File: src/rtl/gtx_reset_seq.sv
// gtx_reset_seq: CPLL / TX / RX reset and bring-up sequencer for GTXE2 lanes.
// Retries the CPLL reset on lock timeout and re-sequences all lanes on lock loss.
module gtx_reset_seq #(
    parameter int LANES           = 1,
    parameter int CPLLRST_CYCLES  = 8,
    parameter int LOCK_TIMEOUT    = 1024,
    parameter int TXPMARESET_TIME = 1,
    parameter int RXEYERESET_TIME = 19,
    parameter int CNT_WIDTH       = 11
) (
    input  logic             gtrefclk,
    input  logic             extrst,
    input  logic [LANES-1:0] cplllock,
    input  logic             usrpll_locked,
    input  logic             sata_reset_done,
    input  logic [LANES-1:0] txreset_req,
    input  logic [LANES-1:0] rxreset_req,
    input  logic [LANES-1:0] txresetdone,
    input  logic [LANES-1:0] rxresetdone,
    output logic             cpllreset,
    output logic [LANES-1:0] txreset,
    output logic [LANES-1:0] rxreset,
    output logic [LANES-1:0] txuserrdy,
    output logic [LANES-1:0] rxuserrdy,
    output logic [LANES-1:0] gtx_ready,
    output logic             gtx_configured,
    output logic             lock_timeout,
    output logic [3:0]       retry_cnt
);

    localparam int SW  = 5 * LANES + 2;
    localparam int TXW = (TXPMARESET_TIME > 0) ? $clog2(TXPMARESET_TIME + 1) : 1;
    localparam int RXW = (RXEYERESET_TIME > 0) ? $clog2(RXEYERESET_TIME + 1) : 1;

    localparam logic [CNT_WIDTH-1:0] RST_LAST = CNT_WIDTH'(CPLLRST_CYCLES - 1);
    localparam logic [CNT_WIDTH-1:0] TMO_LAST = CNT_WIDTH'(LOCK_TIMEOUT - 1);
    localparam logic [TXW-1:0]       TX_SAT   = TXW'(TXPMARESET_TIME);
    localparam logic [RXW-1:0]       RX_SAT   = RXW'(RXEYERESET_TIME);

    typedef enum logic [1:0] {
        CPLL_RST  = 2'd0,
        WAIT_LOCK = 2'd1,
        RUN       = 2'd2
    } state_t;

    logic [SW-1:0]    async_v;
    logic [SW-1:0]    meta_q;
    logic [SW-1:0]    sync_q;
    logic [LANES-1:0] lock_s;
    logic [LANES-1:0] txreq_s;
    logic [LANES-1:0] rxreq_s;
    logic [LANES-1:0] txdone_s;
    logic [LANES-1:0] rxdone_s;
    logic             usrpll_s;
    logic             sata_s;
    logic             lock_all_s;

    state_t                 state_q, state_d;
    logic [CNT_WIDTH-1:0]   timer_q, timer_d;
    logic                   tmo_q, tmo_d;
    logic [3:0]             retry_q, retry_d;
    logic [3:0]             retry_inc;

    logic [LANES-1:0] txreset_q, txreset_d;
    logic [LANES-1:0] rxreset_q, rxreset_d;
    logic [LANES-1:0] txuserrdy_q, txuserrdy_d;
    logic [LANES-1:0] rxuserrdy_q, rxuserrdy_d;
    logic [LANES-1:0] ready_q, ready_d;
    logic             cfg_q, cfg_d;
    logic [TXW-1:0]   tx_cnt_q [LANES];
    logic [TXW-1:0]   tx_cnt_d [LANES];
    logic [RXW-1:0]   rx_cnt_q [LANES];
    logic [RXW-1:0]   rx_cnt_d [LANES];
    logic [LANES-1:0] tx_done;
    logic [LANES-1:0] rx_done;
    logic             base_ok;

    assign async_v = {rxresetdone, txresetdone, rxreset_req, txreset_req,
                      sata_reset_done, usrpll_locked, cplllock};
    assign {rxdone_s, txdone_s, rxreq_s, txreq_s,
            sata_s, usrpll_s, lock_s} = sync_q;
    assign lock_all_s = &lock_s;

    // Two-flop synchronisers for every asynchronous input.
    always_ff @(posedge gtrefclk or posedge extrst) begin
        if (extrst) begin
            meta_q <= '0;
            sync_q <= '0;
        end else begin
            meta_q <= async_v;
            sync_q <= meta_q;
        end
    end

    assign retry_inc = (retry_q == 4'hF) ? retry_q : retry_q + 4'd1;

    // Global sequencer: CPLL reset pulse, lock wait with timeout, run.
    always_comb begin
        state_d = state_q;
        timer_d = timer_q;
        tmo_d   = tmo_q;
        retry_d = retry_q;
        unique case (state_q)
            CPLL_RST: begin
                if (timer_q == RST_LAST) begin
                    state_d = WAIT_LOCK;
                    timer_d = '0;
                end else begin
                    timer_d = timer_q + 1'b1;
                end
            end
            WAIT_LOCK: begin
                if (lock_all_s) begin
                    state_d = RUN;
                    timer_d = '0;
                end else if (timer_q == TMO_LAST) begin
                    state_d = CPLL_RST;
                    timer_d = '0;
                    tmo_d   = 1'b1;
                    retry_d = retry_inc;
                end else begin
                    timer_d = timer_q + 1'b1;
                end
            end
            RUN: begin
                timer_d = '0;
                if (!lock_all_s) begin
                    state_d = CPLL_RST;
                    retry_d = retry_inc;
                end
            end
            default: begin
                state_d = CPLL_RST;
                timer_d = '0;
            end
        endcase
    end

    // Sequencer state, timer and sticky status registers.
    always_ff @(posedge gtrefclk or posedge extrst) begin
        if (extrst) begin
            state_q <= CPLL_RST;
            timer_q <= '0;
            tmo_q   <= 1'b0;
            retry_q <= 4'd0;
        end else begin
            state_q <= state_d;
            timer_q <= timer_d;
            tmo_q   <= tmo_d;
            retry_q <= retry_d;
        end
    end

    // Settle counters have finished once they sit at their saturation value.
    always_comb begin
        tx_done = '0;
        rx_done = '0;
        for (int i = 0; i < LANES; i++) begin
            tx_done[i] = (tx_cnt_q[i] == TX_SAT);
            rx_done[i] = (rx_cnt_q[i] == RX_SAT);
        end
    end

    // Per-lane resets, settle counters, user-ready and lane-ready.
    always_comb begin
        base_ok     = usrpll_s & sata_s & (state_q == RUN);
        txreset_d   = '1;
        rxreset_d   = '1;
        txuserrdy_d = '0;
        rxuserrdy_d = '0;
        ready_d     = '0;
        for (int i = 0; i < LANES; i++) begin
            tx_cnt_d[i]    = '0;
            rx_cnt_d[i]    = '0;
            txreset_d[i]   = (state_q != RUN) | txreq_s[i];
            rxreset_d[i]   = (state_q != RUN) | (rxreq_s[i] & cfg_q);
            if (!txreset_q[i])
                tx_cnt_d[i] = tx_done[i] ? tx_cnt_q[i] : tx_cnt_q[i] + 1'b1;
            if (!rxreset_q[i])
                rx_cnt_d[i] = rx_done[i] ? rx_cnt_q[i] : rx_cnt_q[i] + 1'b1;
            txuserrdy_d[i] = base_ok & ~txreset_q[i] & tx_done[i];
            rxuserrdy_d[i] = base_ok & ~rxreset_q[i] & rx_done[i];
            ready_d[i]     = txuserrdy_q[i] & rxuserrdy_q[i]
                           & txdone_s[i] & rxdone_s[i];
        end
        cfg_d = cfg_q | (&ready_d);
    end

    // Per-lane output and counter registers.
    always_ff @(posedge gtrefclk or posedge extrst) begin
        if (extrst) begin
            txreset_q   <= '1;
            rxreset_q   <= '1;
            txuserrdy_q <= '0;
            rxuserrdy_q <= '0;
            ready_q     <= '0;
            cfg_q       <= 1'b0;
            for (int i = 0; i < LANES; i++) begin
                tx_cnt_q[i] <= '0;
                rx_cnt_q[i] <= '0;
            end
        end else begin
            txreset_q   <= txreset_d;
            rxreset_q   <= rxreset_d;
            txuserrdy_q <= txuserrdy_d;
            rxuserrdy_q <= rxuserrdy_d;
            ready_q     <= ready_d;
            cfg_q       <= cfg_d;
            for (int i = 0; i < LANES; i++) begin
                tx_cnt_q[i] <= tx_cnt_d[i];
                rx_cnt_q[i] <= rx_cnt_d[i];
            end
        end
    end

    assign cpllreset      = (state_q == CPLL_RST);
    assign txreset        = txreset_q;
    assign rxreset        = rxreset_q;
    assign txuserrdy      = txuserrdy_q;
    assign rxuserrdy      = rxuserrdy_q;
    assign gtx_ready      = ready_q;
    assign gtx_configured = cfg_q;
    assign lock_timeout   = tmo_q;
    assign retry_cnt      = retry_q;

endmodule

File: config.mk
export PLATFORM = asap7
export DESIGN_NAME = gtx_reset_seq
export DESIGN_NICKNAME = d
export VERILOG_FILES = /design/src/rtl/gtx_reset_seq.sv
export SDC_FILE = /design/constraint.sdc
export NUM_CORES = 1
export LEC_CHECK = 0
export BUFFER_PORTS_ARGS = -buffer_cell BUFx2_ASAP7_75t_R
export CAP_MARGIN = 30
export CORE_ASPECT_RATIO = 1.5
export CORE_MARGIN = 1.5
export CORE_UTILIZATION = 40
export CORNER = WC
export CTS_BUF_LIST = BUFx16f_ASAP7_75t_R
export DETAILED_ROUTE_END_ITERATION = 7
export GPL_TIMING_DRIVEN = 0
export SYNTH_ARGS = -nofsm -noshare
export SYNTH_HDL_FRONTEND = slang
export SYNTH_SLANG_ARGS = --single-unit
File: constraint.sdc
# times in ps, capacitances in fF
create_clock -name gtrefclk -period 800 [get_ports gtrefclk]
set_clock_uncertainty 15 [all_clocks]
set_input_delay 40 -clock gtrefclk [delete_from_list [all_inputs] [get_ports gtrefclk]]
set_output_delay 40 -clock gtrefclk [all_outputs]
set_load 10 [all_outputs]
File: asap7_excerpts/config.mk
# Some lines of asap7/config.mk
# A value set with ?= is a default, which the design's own settings replace.
export DONT_USE_CELLS          = *x1p*_ASAP7* *xp*_ASAP7*
export DONT_USE_CELLS          += SDF* ICG*
export IO_PLACER_H             ?= M4
export IO_PLACER_V             ?= M5
export MIN_ROUTING_LAYER       ?= M2
export MIN_CLK_ROUTING_LAYER   ?= M4
export MAX_ROUTING_LAYER       ?= M7
File: asap7_excerpts/tech.lef
# Some lines of asap7/lef/asap7_tech_1x_201209.lef
LAYER M1
  TYPE ROUTING ;
  DIRECTION VERTICAL ;
  PITCH 0.036 ;
  WIDTH 0.018 ;
END M1
LAYER M2
  TYPE ROUTING ;
  DIRECTION HORIZONTAL ;
  WIDTH 0.018 ;
  PITCH 0.045 0.036 ;
END M2
LAYER M3
  TYPE ROUTING ;
  DIRECTION VERTICAL ;
  PITCH 0.036 ;
  WIDTH 0.018 ;
END M3
LAYER M4
  TYPE ROUTING ;
  DIRECTION HORIZONTAL ;
  PITCH 0.048 ;
  WIDTH 0.024 ;
END M4
LAYER M5
  TYPE ROUTING ;
  DIRECTION VERTICAL ;
  PITCH 0.048 ;
  WIDTH 0.024 ;
END M5
LAYER M6
  TYPE ROUTING ;
  DIRECTION HORIZONTAL ;
  PITCH 0.064 ;
  WIDTH 0.032 ;
END M6
LAYER M7
  TYPE ROUTING ;
  DIRECTION VERTICAL ;
  PITCH 0.064 ;
  WIDTH 0.032 ;
  TYPE ROUTING ;
  DIRECTION VERTICAL ;
END M7
# Some lines of asap7/lef/asap7sc7p5t_28_R_1x_220121a.lef
SITE asap7sc7p5t
  CLASS CORE ;
  SIZE 0.054 BY 0.270 ;
END asap7sc7p5t
File: asap7_excerpts/setRC.tcl
# Some lines of asap7/setRC.tcl
# kohm/um and fF/um, for estimates until the routed wires are extracted.
set_layer_rc -layer M2 -resistance 4.62311E-02 -capacitance 1.84542E-01
set_layer_rc -layer M3 -resistance 3.63251E-02 -capacitance 1.53955E-01
set_layer_rc -layer M4 -resistance 2.03083E-02 -capacitance 1.89434E-01
set_layer_rc -layer M5 -resistance 1.93005E-02 -capacitance 1.71593E-01
set_layer_rc -layer M6 -resistance 1.18619E-02 -capacitance 1.76146E-01
set_layer_rc -layer M7 -resistance 1.25311E-02 -capacitance 1.47030E-01
set_wire_rc -signal -resistance 3.23151E-02 -capacitance 1.73323E-01
set_wire_rc -clock -resistance 5.13971E-02 -capacitance 1.44549E-01
File: asap7_excerpts/cells.lib
/* An excerpt, not the whole library; the values are those that the flow read. It holds, for a
   selection of cell families, the type with the most total area after synthesis. It also covers
   part of the worst setup path after synthesis. Delay tables are given for some arcs of that path,
   cut to the rows and columns near its slews and loads. The other tables are samples, cut to their
   first index points. Units and nominal conditions, the same in each file, are given once. Other
   cells, attributes and tables are omitted. */
/* asap7/lib/NLDM/asap7sc7p5t_INVBUF_RVT_SS_nldm_220122.lib.gz */
library (asap7sc7p5t_INVBUF_RVT_SS_nldm_211120) {
  delay_model : table_lookup;
  capacitive_load_unit (1,ff);
  leakage_power_unit : "1pW";
  time_unit : "1ps";
  voltage_unit : "1V";
  input_threshold_pct_fall : 50;
  input_threshold_pct_rise : 50;
  nom_temperature : 100;
  nom_voltage : 0.63;
  output_threshold_pct_fall : 50;
  output_threshold_pct_rise : 50;
  slew_lower_threshold_pct_fall : 10;
  slew_lower_threshold_pct_rise : 10;
  slew_upper_threshold_pct_fall : 90;
  slew_upper_threshold_pct_rise : 90;
  operating_conditions (PVT_0P63V_100C) {
    process : 1;
    temperature : 100;
    voltage : 0.63;
  }
  lu_table_template (delay_template_7x7_x1) {
    variable_1 : input_net_transition;
    variable_2 : total_output_net_capacitance;
  }
  power_lut_template (power_template_7x7_x1) {
    variable_1 : input_transition_time;
    variable_2 : total_output_net_capacitance;
  }
  cell (BUFx6f_ASAP7_75t_R) {
    area : 0.1458;
    pin (Y) {
      direction : output;
      function : "A";
      timing () {
        related_pin : "A";
        timing_sense : positive_unate;
        timing_type : combinational;
        cell_fall (delay_template_7x7_x1) {
          index_1 ("10, 20, 40, 80, 160");
          index_2 ("2.88, 5.76");
          values ( \
            "25.3251, 28.6431", \
            "28.8082, 32.1925", \
            "35.6888, 39.0962", \
            "45.8207, 49.4843", \
            "59.1864, 63.2342" \
          );
        }
      }
    }
    pin (A) {
      direction : input;
      capacitance : 1.11924;
    }
  }
  cell (INVx1_ASAP7_75t_R) {
    area : 0.04374;
    leakage_power () {
      value : 707.158;
    }
    pin (Y) {
      direction : output;
      function : "!A";
      internal_power () {
        related_pin : "A";
        rise_power (power_template_7x7_x1) {
          index_1 ("5, 10, 20");
          index_2 ("0.72, 1.44, 2.88");
          values ( \
            "0.0958784, 0.0973585, 0.0984107", \
            "0.0931376, 0.0952473, 0.0964876", \
            "0.0899971, 0.0914557, 0.09301" \
          );
        }
      }
    }
    pin (A) {
      direction : input;
      capacitance : 0.578766;
    }
  }
}
/* asap7/lib/NLDM/asap7sc7p5t_OA_RVT_SS_nldm_211120.lib.gz */
library (asap7sc7p5t_OA_RVT_SS_nldm_211120) {
  lu_table_template (delay_template_7x7_x1) {
    variable_1 : input_net_transition;
    variable_2 : total_output_net_capacitance;
  }
  cell (OA211x2_ASAP7_75t_R) {
    area : 0.11664;
    pin (Y) {
      direction : output;
      function : "(A1 * B * C) + (A2 * B * C)";
      timing () {
        related_pin : "A1";
        timing_sense : positive_unate;
        timing_type : combinational;
        cell_fall (delay_template_7x7_x1) {
          index_1 ("5, 10, 20");
          index_2 ("1.44, 2.88, 5.76");
          values ( \
            "48.7493, 54.8439, 64.547", \
            "49.9649, 56.0692, 65.7736", \
            "52.2261, 58.3237, 67.9616" \
          );
        }
      }
    }
    pin (A1) {
      direction : input;
      capacitance : 0.452518;
    }
    pin (A2) {
      direction : input;
      capacitance : 0.481403;
    }
    pin (B) {
      direction : input;
      capacitance : 0.364942;
    }
    pin (C) {
      direction : input;
      capacitance : 0.375156;
    }
  }
}
/* asap7/lib/NLDM/asap7sc7p5t_SEQ_RVT_SS_nldm_220123.lib */
library (asap7sc7p5t_SEQ_RVT_SS_nldm_220123) {
  lu_table_template (delay_template_7x7) {
    variable_1 : input_net_transition;
    variable_2 : total_output_net_capacitance;
  }
  power_lut_template (passive_power_template_7x1) {
    variable_1 : input_transition_time;
  }
  cell (DFFASRHQNx1_ASAP7_75t_R) {
    area : 0.37908;
    leakage_power () {
      value : 4004.39;
    }
    pin (QN) {
      direction : output;
      function : "IQN";
      timing () {
        related_pin : "CLK";
        timing_sense : non_unate;
        timing_type : rising_edge;
        cell_fall (delay_template_7x7) {
          index_1 ("5, 10");
          index_2 ("0.72, 1.44, 2.88");
          values ( \
            "80.3453, 89.6984, 103.894", \
            "82.1774, 91.5516, 105.75" \
          );
        }
      }
    }
    pin (CLK) {
      direction : input;
      capacitance : 0.433982;
      internal_power () {
        when : "(!D * !RESETN * !SETN * !QN)";
        rise_power (passive_power_template_7x1) {
          index_1 ("5, 10, 20");
          values ( \
            "0.212268, 0.210696, 0.208206" \
          );
        }
      }
    }
    pin (D) {
      direction : input;
      capacitance : 0.527811;
    }
    pin (RESETN) {
      direction : input;
      capacitance : 0.704025;
    }
    pin (SETN) {
      direction : input;
      capacitance : 1.02641;
    }
    ff (IQN,IQNN) {
      clear : "!SETN";
      clocked_on : "CLK";
      next_state : "!D";
      preset : "!RESETN";
    }
  }
}
/* asap7/lib/NLDM/asap7sc7p5t_SIMPLE_RVT_SS_nldm_211120.lib.gz */
library (asap7sc7p5t_SIMPLE_RVT_SS_nldm_211120) {
  lu_table_template (delay_template_7x7_x1) {
    variable_1 : input_net_transition;
    variable_2 : total_output_net_capacitance;
  }
  cell (AND3x1_ASAP7_75t_R) {
    area : 0.08748;
    leakage_power () {
      value : 1507.8;
    }
    pin (Y) {
      direction : output;
      function : "(A * B * C)";
    }
    pin (A) {
      direction : input;
      capacitance : 0.548668;
    }
    pin (B) {
      direction : input;
      capacitance : 0.511133;
    }
    pin (C) {
      direction : input;
      capacitance : 0.510343;
    }
  }
  cell (AND4x2_ASAP7_75t_R) {
    area : 0.11664;
    pin (Y) {
      direction : output;
      function : "(A * B * C * D)";
      timing () {
        related_pin : "D";
        timing_sense : positive_unate;
        timing_type : combinational;
        cell_fall (delay_template_7x7_x1) {
          index_1 ("20, 40");
          index_2 ("1.44, 2.88");
          values ( \
            "32.4683, 37.0086", \
            "39.7877, 44.2925" \
          );
        }
      }
    }
    pin (A) {
      direction : input;
      capacitance : 0.551918;
    }
    pin (B) {
      direction : input;
      capacitance : 0.510145;
    }
    pin (C) {
      direction : input;
      capacitance : 0.506516;
    }
    pin (D) {
      direction : input;
      capacitance : 0.524189;
    }
  }
  cell (NAND2x1_ASAP7_75t_R) {
    area : 0.08748;
    leakage_power () {
      value : 1019.9;
    }
    pin (Y) {
      direction : output;
      function : "(!A) + (!B)";
    }
    pin (A) {
      direction : input;
      capacitance : 0.924899;
    }
    pin (B) {
      direction : input;
      capacitance : 0.924444;
    }
  }
  cell (OR4x1_ASAP7_75t_R) {
    area : 0.10206;
    pin (Y) {
      direction : output;
      function : "(A) + (B) + (C) + (D)";
      timing () {
        related_pin : "B";
        timing_sense : positive_unate;
        timing_type : combinational;
        cell_fall (delay_template_7x7_x1) {
          index_1 ("5, 10, 20");
          index_2 ("0.72, 1.44");
          values ( \
            "53.5933, 59.8954", \
            "54.46, 60.7786", \
            "56.2461, 62.5703" \
          );
        }
      }
    }
    pin (A) {
      direction : input;
      capacitance : 0.553988;
    }
    pin (B) {
      direction : input;
      capacitance : 0.50988;
    }
    pin (C) {
      direction : input;
      capacitance : 0.505853;
    }
    pin (D) {
      direction : input;
      capacitance : 0.524946;
    }
  }
  cell (OR5x1_ASAP7_75t_R) {
    area : 0.11664;
    pin (Y) {
      direction : output;
      function : "(A) + (B) + (C) + (D) + (E)";
      timing () {
        related_pin : "C";
        timing_sense : positive_unate;
        timing_type : combinational;
        cell_fall (delay_template_7x7_x1) {
          index_1 ("5, 10, 20");
          index_2 ("0.72, 1.44");
          values ( \
            "67.2311, 74.3255", \
            "68.2751, 75.3588", \
            "70.1291, 77.1945" \
          );
        }
      }
    }
    pin (A) {
      direction : input;
      capacitance : 0.483058;
    }
    pin (B) {
      direction : input;
      capacitance : 0.434739;
    }
    pin (C) {
      direction : input;
      capacitance : 0.433194;
    }
    pin (D) {
      direction : input;
      capacitance : 0.434474;
    }
    pin (E) {
      direction : input;
      capacitance : 0.47167;
    }
  }
}
==> Word level (Yosys, flattened, before mapping) <==
Cells that the tools add are included.
{ "word_totals": {"inputBits": 9, "out_inout_bits": 12, "ff_bits": 44} }
{ "op_classes": {"n_reduce_logical": 5, "eq_ne": 13, "mux": 18, "n_bitwise": 16, "addsub": 4} }
{ "ops": {"columns": ["cell", "n"], "rows": [
  ["$mux 11", 3],
  ["$pmux 11 s2", 1],
  ["$mux 4", 4],
  ["$add 11x1->11 const B", 1],
  ["$eq 11x10->1 const B", 1],
  ["$eq 11x3->1 const B", 1],
  ["$and 1x1->1", 10],
  ["$mux 5", 2],
  ["$ne 2x2->1 const B", 5],
  ["$mux 2", 4],
  ["$pmux 4 s2", 1],
  ["$pmux 2 s3", 1],
  ["$reduce_and 3->1", 2],
  ["$add 5x1->5 const B", 1],
  ["$eq 5x5->1 const B", 1],
  ["$add 4x1->4 const B", 1],
  ["$eq 4x4->1 const B", 1],
  ["$reduce_and 4->1", 1],
  ["$ne 3x3->1 const B", 1],
  ["$not 1->1", 3],
  ["$or 1x1->1", 3],
  ["$eq 2x1->1 const B", 1],
  ["$eq 2x2->1 const B", 1],
  ["$logic_not 2->1", 1],
  ["other kinds (4)", 5]
]} }

==> Depth between registers and ports, before layout <==
{ "logic_depth": {"depth_word": 5, "depth_mapped": 7, "depth_no_buf": 4} }

==> Worst setup path after synthesis <==
No wires, ideal clock.
{ "synth_timing": {"kind": "reg-to-reg", "start": "register timer_q[0]", "end": "register timer_q[2]", "setup_ps": 10.6, "setup_slack_ps": 371.7, "t_arrival_ps": 402.7, "n_path_buf": 3, "stages_incl_launch_ff": 8, "cell_sequence": "DFFASRHQNx1 -> BUFx6f -> OR5x1 -> BUFx6f -> OR4x1 -> AND4x2 -> OA211x2 -> BUFx6f"} }
{ "synth_via": {"elab_chain_len": 4, "word_cells_on_any_way": 7, "cone_classes": "add/sub (1); eq/ne (2); mux (4)"} }
{ "synth_lines": {"columns": ["item", "line", "text"], "rows": [
  ["start: declaration", "59", "logic [CNT_WIDTH-1:0] timer_q, timer_d;"],
  ["start signal: assignment", "148", "timer_q <= timer_d;"],
  ["$add 11x1->11 or $eq 11x10->1 (tied branches)", "109, 122, 116", null],
  ["$mux 11", "116", "end else if (timer_q == TMO_LAST) begin"],
  ["$mux 11", "113", "if (lock_all_s) begin"],
  ["$pmux 11 s2 (*)", "103", "unique case (state_q)"],
  ["net timer_d[2]", "59", null]
]} }
The timed path passes the listed nets; every way through them passes the cells marked *.
A chain may end at the register's enable or synchronous reset.

==> Worst setup path after layout <==
Ends and elaborated chain as after synthesis.

==> Cells and area after synthesis, for the excerpt's cell types <==
{ "synth_cells_by_type": {"columns": ["cell", "n", "total_area_um2"], "rows": [
  ["DFFASRHQNx1", 44, 16.680],
  ["INVx1", 30, 1.312],
  ["NAND2x1", 10, 0.875],
  ["AND3x1", 9, 0.787],
  ["OR5x1", 5, 0.583],
  ["BUFx6f", 3, 0.437],
  ["OR4x1", 4, 0.408],
  ["AND4x2", 1, 0.117],
  ["OA211x2", 1, 0.117],
  ["other types (21)", 65, 6.969],
  ["all cells", 172, 28.285]
]} }

==> Cell delays on the worst setup path before layout <==
No wires, ideal clock.
{ "synth_path_start": {"kind": "reg-to-reg", "launch_clock_arrival_ps": 0.0} }
{ "synth_arcs": {"columns": ["cell", "pins", "edge_in_out", "input_transition_ps", "fanout", "load_cap_fF", "cell_delay_ps", "out_arrival_ps"], "rows": [
  ["DFFASRHQNx1", "CLK to QN", "rise to fall", 0.0, 1, 1.12, 83.7, 83.7],
  ["BUFx6f", "A to Y", "fall to fall", 40.5, 6, 4.60, 37.8, 121.5],
  ["OR5x1", "C to Y", "fall to fall", 15.8, 1, 1.12, 73.3, 194.8],
  ["BUFx6f", "A to Y", "fall to fall", 30.9, 8, 5.30, 35.4, 230.2],
  ["OR4x1", "B to Y", "fall to fall", 16.6, 2, 1.05, 58.6, 288.8],
  ["AND4x2", "D to Y", "fall to fall", 26.0, 4, 2.04, 36.5, 325.3],
  ["OA211x2", "A1 to Y", "fall to fall", 18.0, 1, 1.12, 50.4, 375.7],
  ["BUFx6f", "A to Y", "fall to fall", 22.9, 1, 0.52, 27.0, 402.7]
]} }
{ "synth_capture": {"t_arrival_ps": 402.7, "required_ps": 774.4, "setup_slack_ps": 371.7} }

==> flow_summary.json <==
{
  "chipHeight_um": 13.3,
  "syn_inst": 172,
  "hpwl_um": 344,
  "wl_per_cell_um": 1.38,
  "row_count": 37,
  "ys_types": 30,
  "slowest_stage": "DFFASRHQNx1",
  "max_freq_mhz": 2250,
  "yosysWarnings": 1,
  "slew_headroom": 0.642,
  "slowest_delay_ps": 90,
  "grt_pass1_wl_um": 792,
  "crit_type": "register to register",
  "cts_buffer_depth": 2,
  "firstDrtPassIters": 3,
  "hold_violations": 0,
  "cap_violations": 0,
  "worst_pin_slew_ps": 115,
  "arrival_ps": 478,
  "gr-total-overflow": 0,
  "period_share": 0.557,
  "core_area_sq_um": 68.0,
  "track_usage": 0.0458,
  "antenna_cells": 0,
  "synth_compound_area_frac": 0.0954,
  "ff2ff_setup_slack_ps": 355,
  "ios": 21,
  "synth_comb_area_leader": "simple AND/OR/NAND/NOR gates",
  "ant_nets": 0,
  "timing.final.max_slew_violations": 0,
  "fillers": 410,
  "fin_cells": 334,
  "gp_congestion": 0.545,
  "hold_class": "input pin to asynchronous set/reset pin",
  "yosys.area_share.simple": 0.212,
  "start_util": 0.416,
  "synthAdderAreaFrac": 0,
  "period_needed_ps": 445,
  "cp-start-kind": "register",
  "drc_errors": 0,
  "avgSynthCellArea_sq_um": 0.164,
  "numPlacedInstances": 311,
  "cts_resized": 0,
  "die_x_um": 9.87,
  "cts_tree": "done",
  "postLayoutCoreUtil": 0.546,
  "crit_top_cell": "BUFx6f",
  "tns_ps": 0,
  "num_vias": 1833,
  "critPathRequiredTime_ps": 833,
  "status": "finished clean",
  "yosysSeqAreaShare": 0.590,
  "fin_ws_ps": 355,
  "nNetsFinal": 268,
  "grt_pass1_vias": 1767,
  "ctsRootBufferMaster": "BUFx16f",
  "clkSinkCount": 44,
  "cp_num_buf_inv": 3,
  "power-per-cell-area_mw_per_mm2": 4400,
  "clkTransAtPathRegs_ps": 16,
  "crit_fanout": 8,
  "fin_hold_ws_ps": 21.7,
  "grt_max_degree": 21,
  "ys_seq_elements": 44,
  "port-buffer-count": 20,
  "vias_per_cell": 5.49,
  "setup_viol": 0,
  "clk_latency_ps": 57,
  "yosys.area_share.xor_xnor": 0.0340,
  "path_delay_family": "simple AND/OR/NAND/NOR gates",
  "finalWirelength_um": 461,
  "crit_chain": "BUFx6f -> OR5x1 -> BUFx6f -> OR4x1 -> AND4x2 -> OA211x2 -> BUFx6f",
  "dieArea_sq_um": 131,
  "cts_buffers": 5,
  "endpoint_kind": "register",
  "power.leakage_nw": 356,
  "htree_levels": 2,
  "syn_area_sq_um": 28.3,
  "ir_drop_mv": 1.26,
  "syn_to_final_growth_pct": 31.3,
  "place_worst_setup_slack_ps": 357,
  "drt_iter0_markers": 37,
  "drive_above_1_share": 0.296,
  "grt_setup_unrepaired": "false"
}
per-layer routing:
layer	share of wire	global-route usage	wire, um
M5	0.037	0.0186	17
M2	0.36	0.0869	166
M7	0	0	0
M4	0.048	0.0159	22
M6	0	0	0
M3	0.55	0.101	255
synthesized netlist by cell type, drive strengths merged:
| master | instances | area [sq um] |
|---|---|---|
| AO31 | 1 | 0.233 |
| AND2 | 6 | 0.525 |
| NAND2 | 10 | 0.875 |
| AO21 | 6 | 0.525 |
| AND5 | 3 | 0.350 |
| INV | 30 | 1.31 |
| BUF | 5 | 0.583 |
| XNOR2 | 3 | 0.481 |
| TIEHI | 1 | 0.0437 |
| OA21 | 4 | 0.408 |
| OA33 | 1 | 0.146 |
| AO33 | 1 | 0.146 |
| OR4 | 4 | 0.408 |
| XOR2 | 3 | 0.481 |
| OAI21 | 5 | 0.583 |
| OA211 | 1 | 0.117 |
| AOI21 | 1 | 0.117 |
| AND4 | 6 | 0.627 |
| AO221 | 2 | 0.292 |
| OR2 | 5 | 0.467 |
| NOR2 | 6 | 0.525 |
| DFFASRHQN | 44 | 16.7 |
| AND3 | 9 | 0.787 |
| OR3 | 8 | 0.700 |
| AO22 | 1 | 0.131 |
| OR5 | 5 | 0.583 |
| NOR3 | 1 | 0.160 |
path summary, 6_finish.rpt:
check / from / end / cells after the start
worst max-delay path: timer_q[0]$_DFF_PP0_ / timer_q[2]$_DFF_PP0_ / 7
worst min-delay path: extrst / meta_q[2]$_DFF_PP0_ / 3
worst max register to register: timer_q[0]$_DFF_PP0_ / timer_q[2]$_DFF_PP0_ / 7
worst min register to register: meta_q[6]$_DFF_PP0_ / sync_q[6]$_DFF_PP0_ / 1
max in group asynchronous: extrst / rxreset$_DFF_PP1_ / 4
min in group gtrefclk: txreset_req / meta_q[3]$_DFF_PP0_ / 3
cells by family after synthesis:
logic type,after synthesis
compound gates,23
xor+xnor,6
buf+inv,35
flops,44
other cells,1
simple gates,63
cell type report:
type,instances,area [sq um],share of cell area
Sequential cell,44,16.7,0.449
Multi-Input combinational cell,92,9.67,0.260
Timing Repair Buffer,37,2.96,0.0797
Tap cell,74,2.16,0.0581
Tie cell,44,1.92,0.0518
Clock buffer,5,1.60,0.0432
Inverter,30,1.33,0.0357
Buffer,5,0.583,0.0157
Clock inverter,3,0.233,0.00628
repair_timing:
| item | in CTS | in global routing |
|---|---|---|
| endpoints found under the hold margin | 19 | 0 |
| setup buffers | 0 | 0 |
| hold buffers | 15 | 0 |
sequential cells by signal (all words and copies together) (netlist names), 2 cells and up:
register / cells
timer_q: 11
meta_q: 7
sync_q: 7
rx_cnt_q: 5
retry_cnt: 4
state_q: 2
per-stage QoR:
| stage | power (W) | instance area [sq um] |
|---|---|---|
| floorplan | 0.0000991 | 30.2 |
| global placement | 0.000108 | 33.8 |
| detailed placement | 0.000108 | 34.2 |
| CTS | 0.000165 | 37.1 |
| global route | 0.000170 | 37.1 |
| finish | 0.000164 | 37.1 |
worst min-delay path: cells and delay by family:
kind / cells / cell delay, ps
buffers and inverters: 3 / 95
power breakdown:
group          internal (W)  switching, W
Clock             0.0000350     0.0000201
Combinational     0.0000216     0.0000338
Sequential        0.0000465    0.00000628
cells in the final DEF (no fill, tap or decap), drive strengths merged, types with 2 or more instances in the layout:
master / n
BUF: 47
DFFASRHQN: 44
TIEHI: 44
INV: 33
NAND2: 10
AND3: 9
OR3: 8
AO21: 6
NOR2: 6
AND2: 6
AND4: 6
OR5: 5
OAI21: 5
OR2: 5
OR4: 4
OA21: 4
AND5: 3
XOR2: 3
XNOR2: 3
AO221: 2
Power figures use the tool's default switching activity.
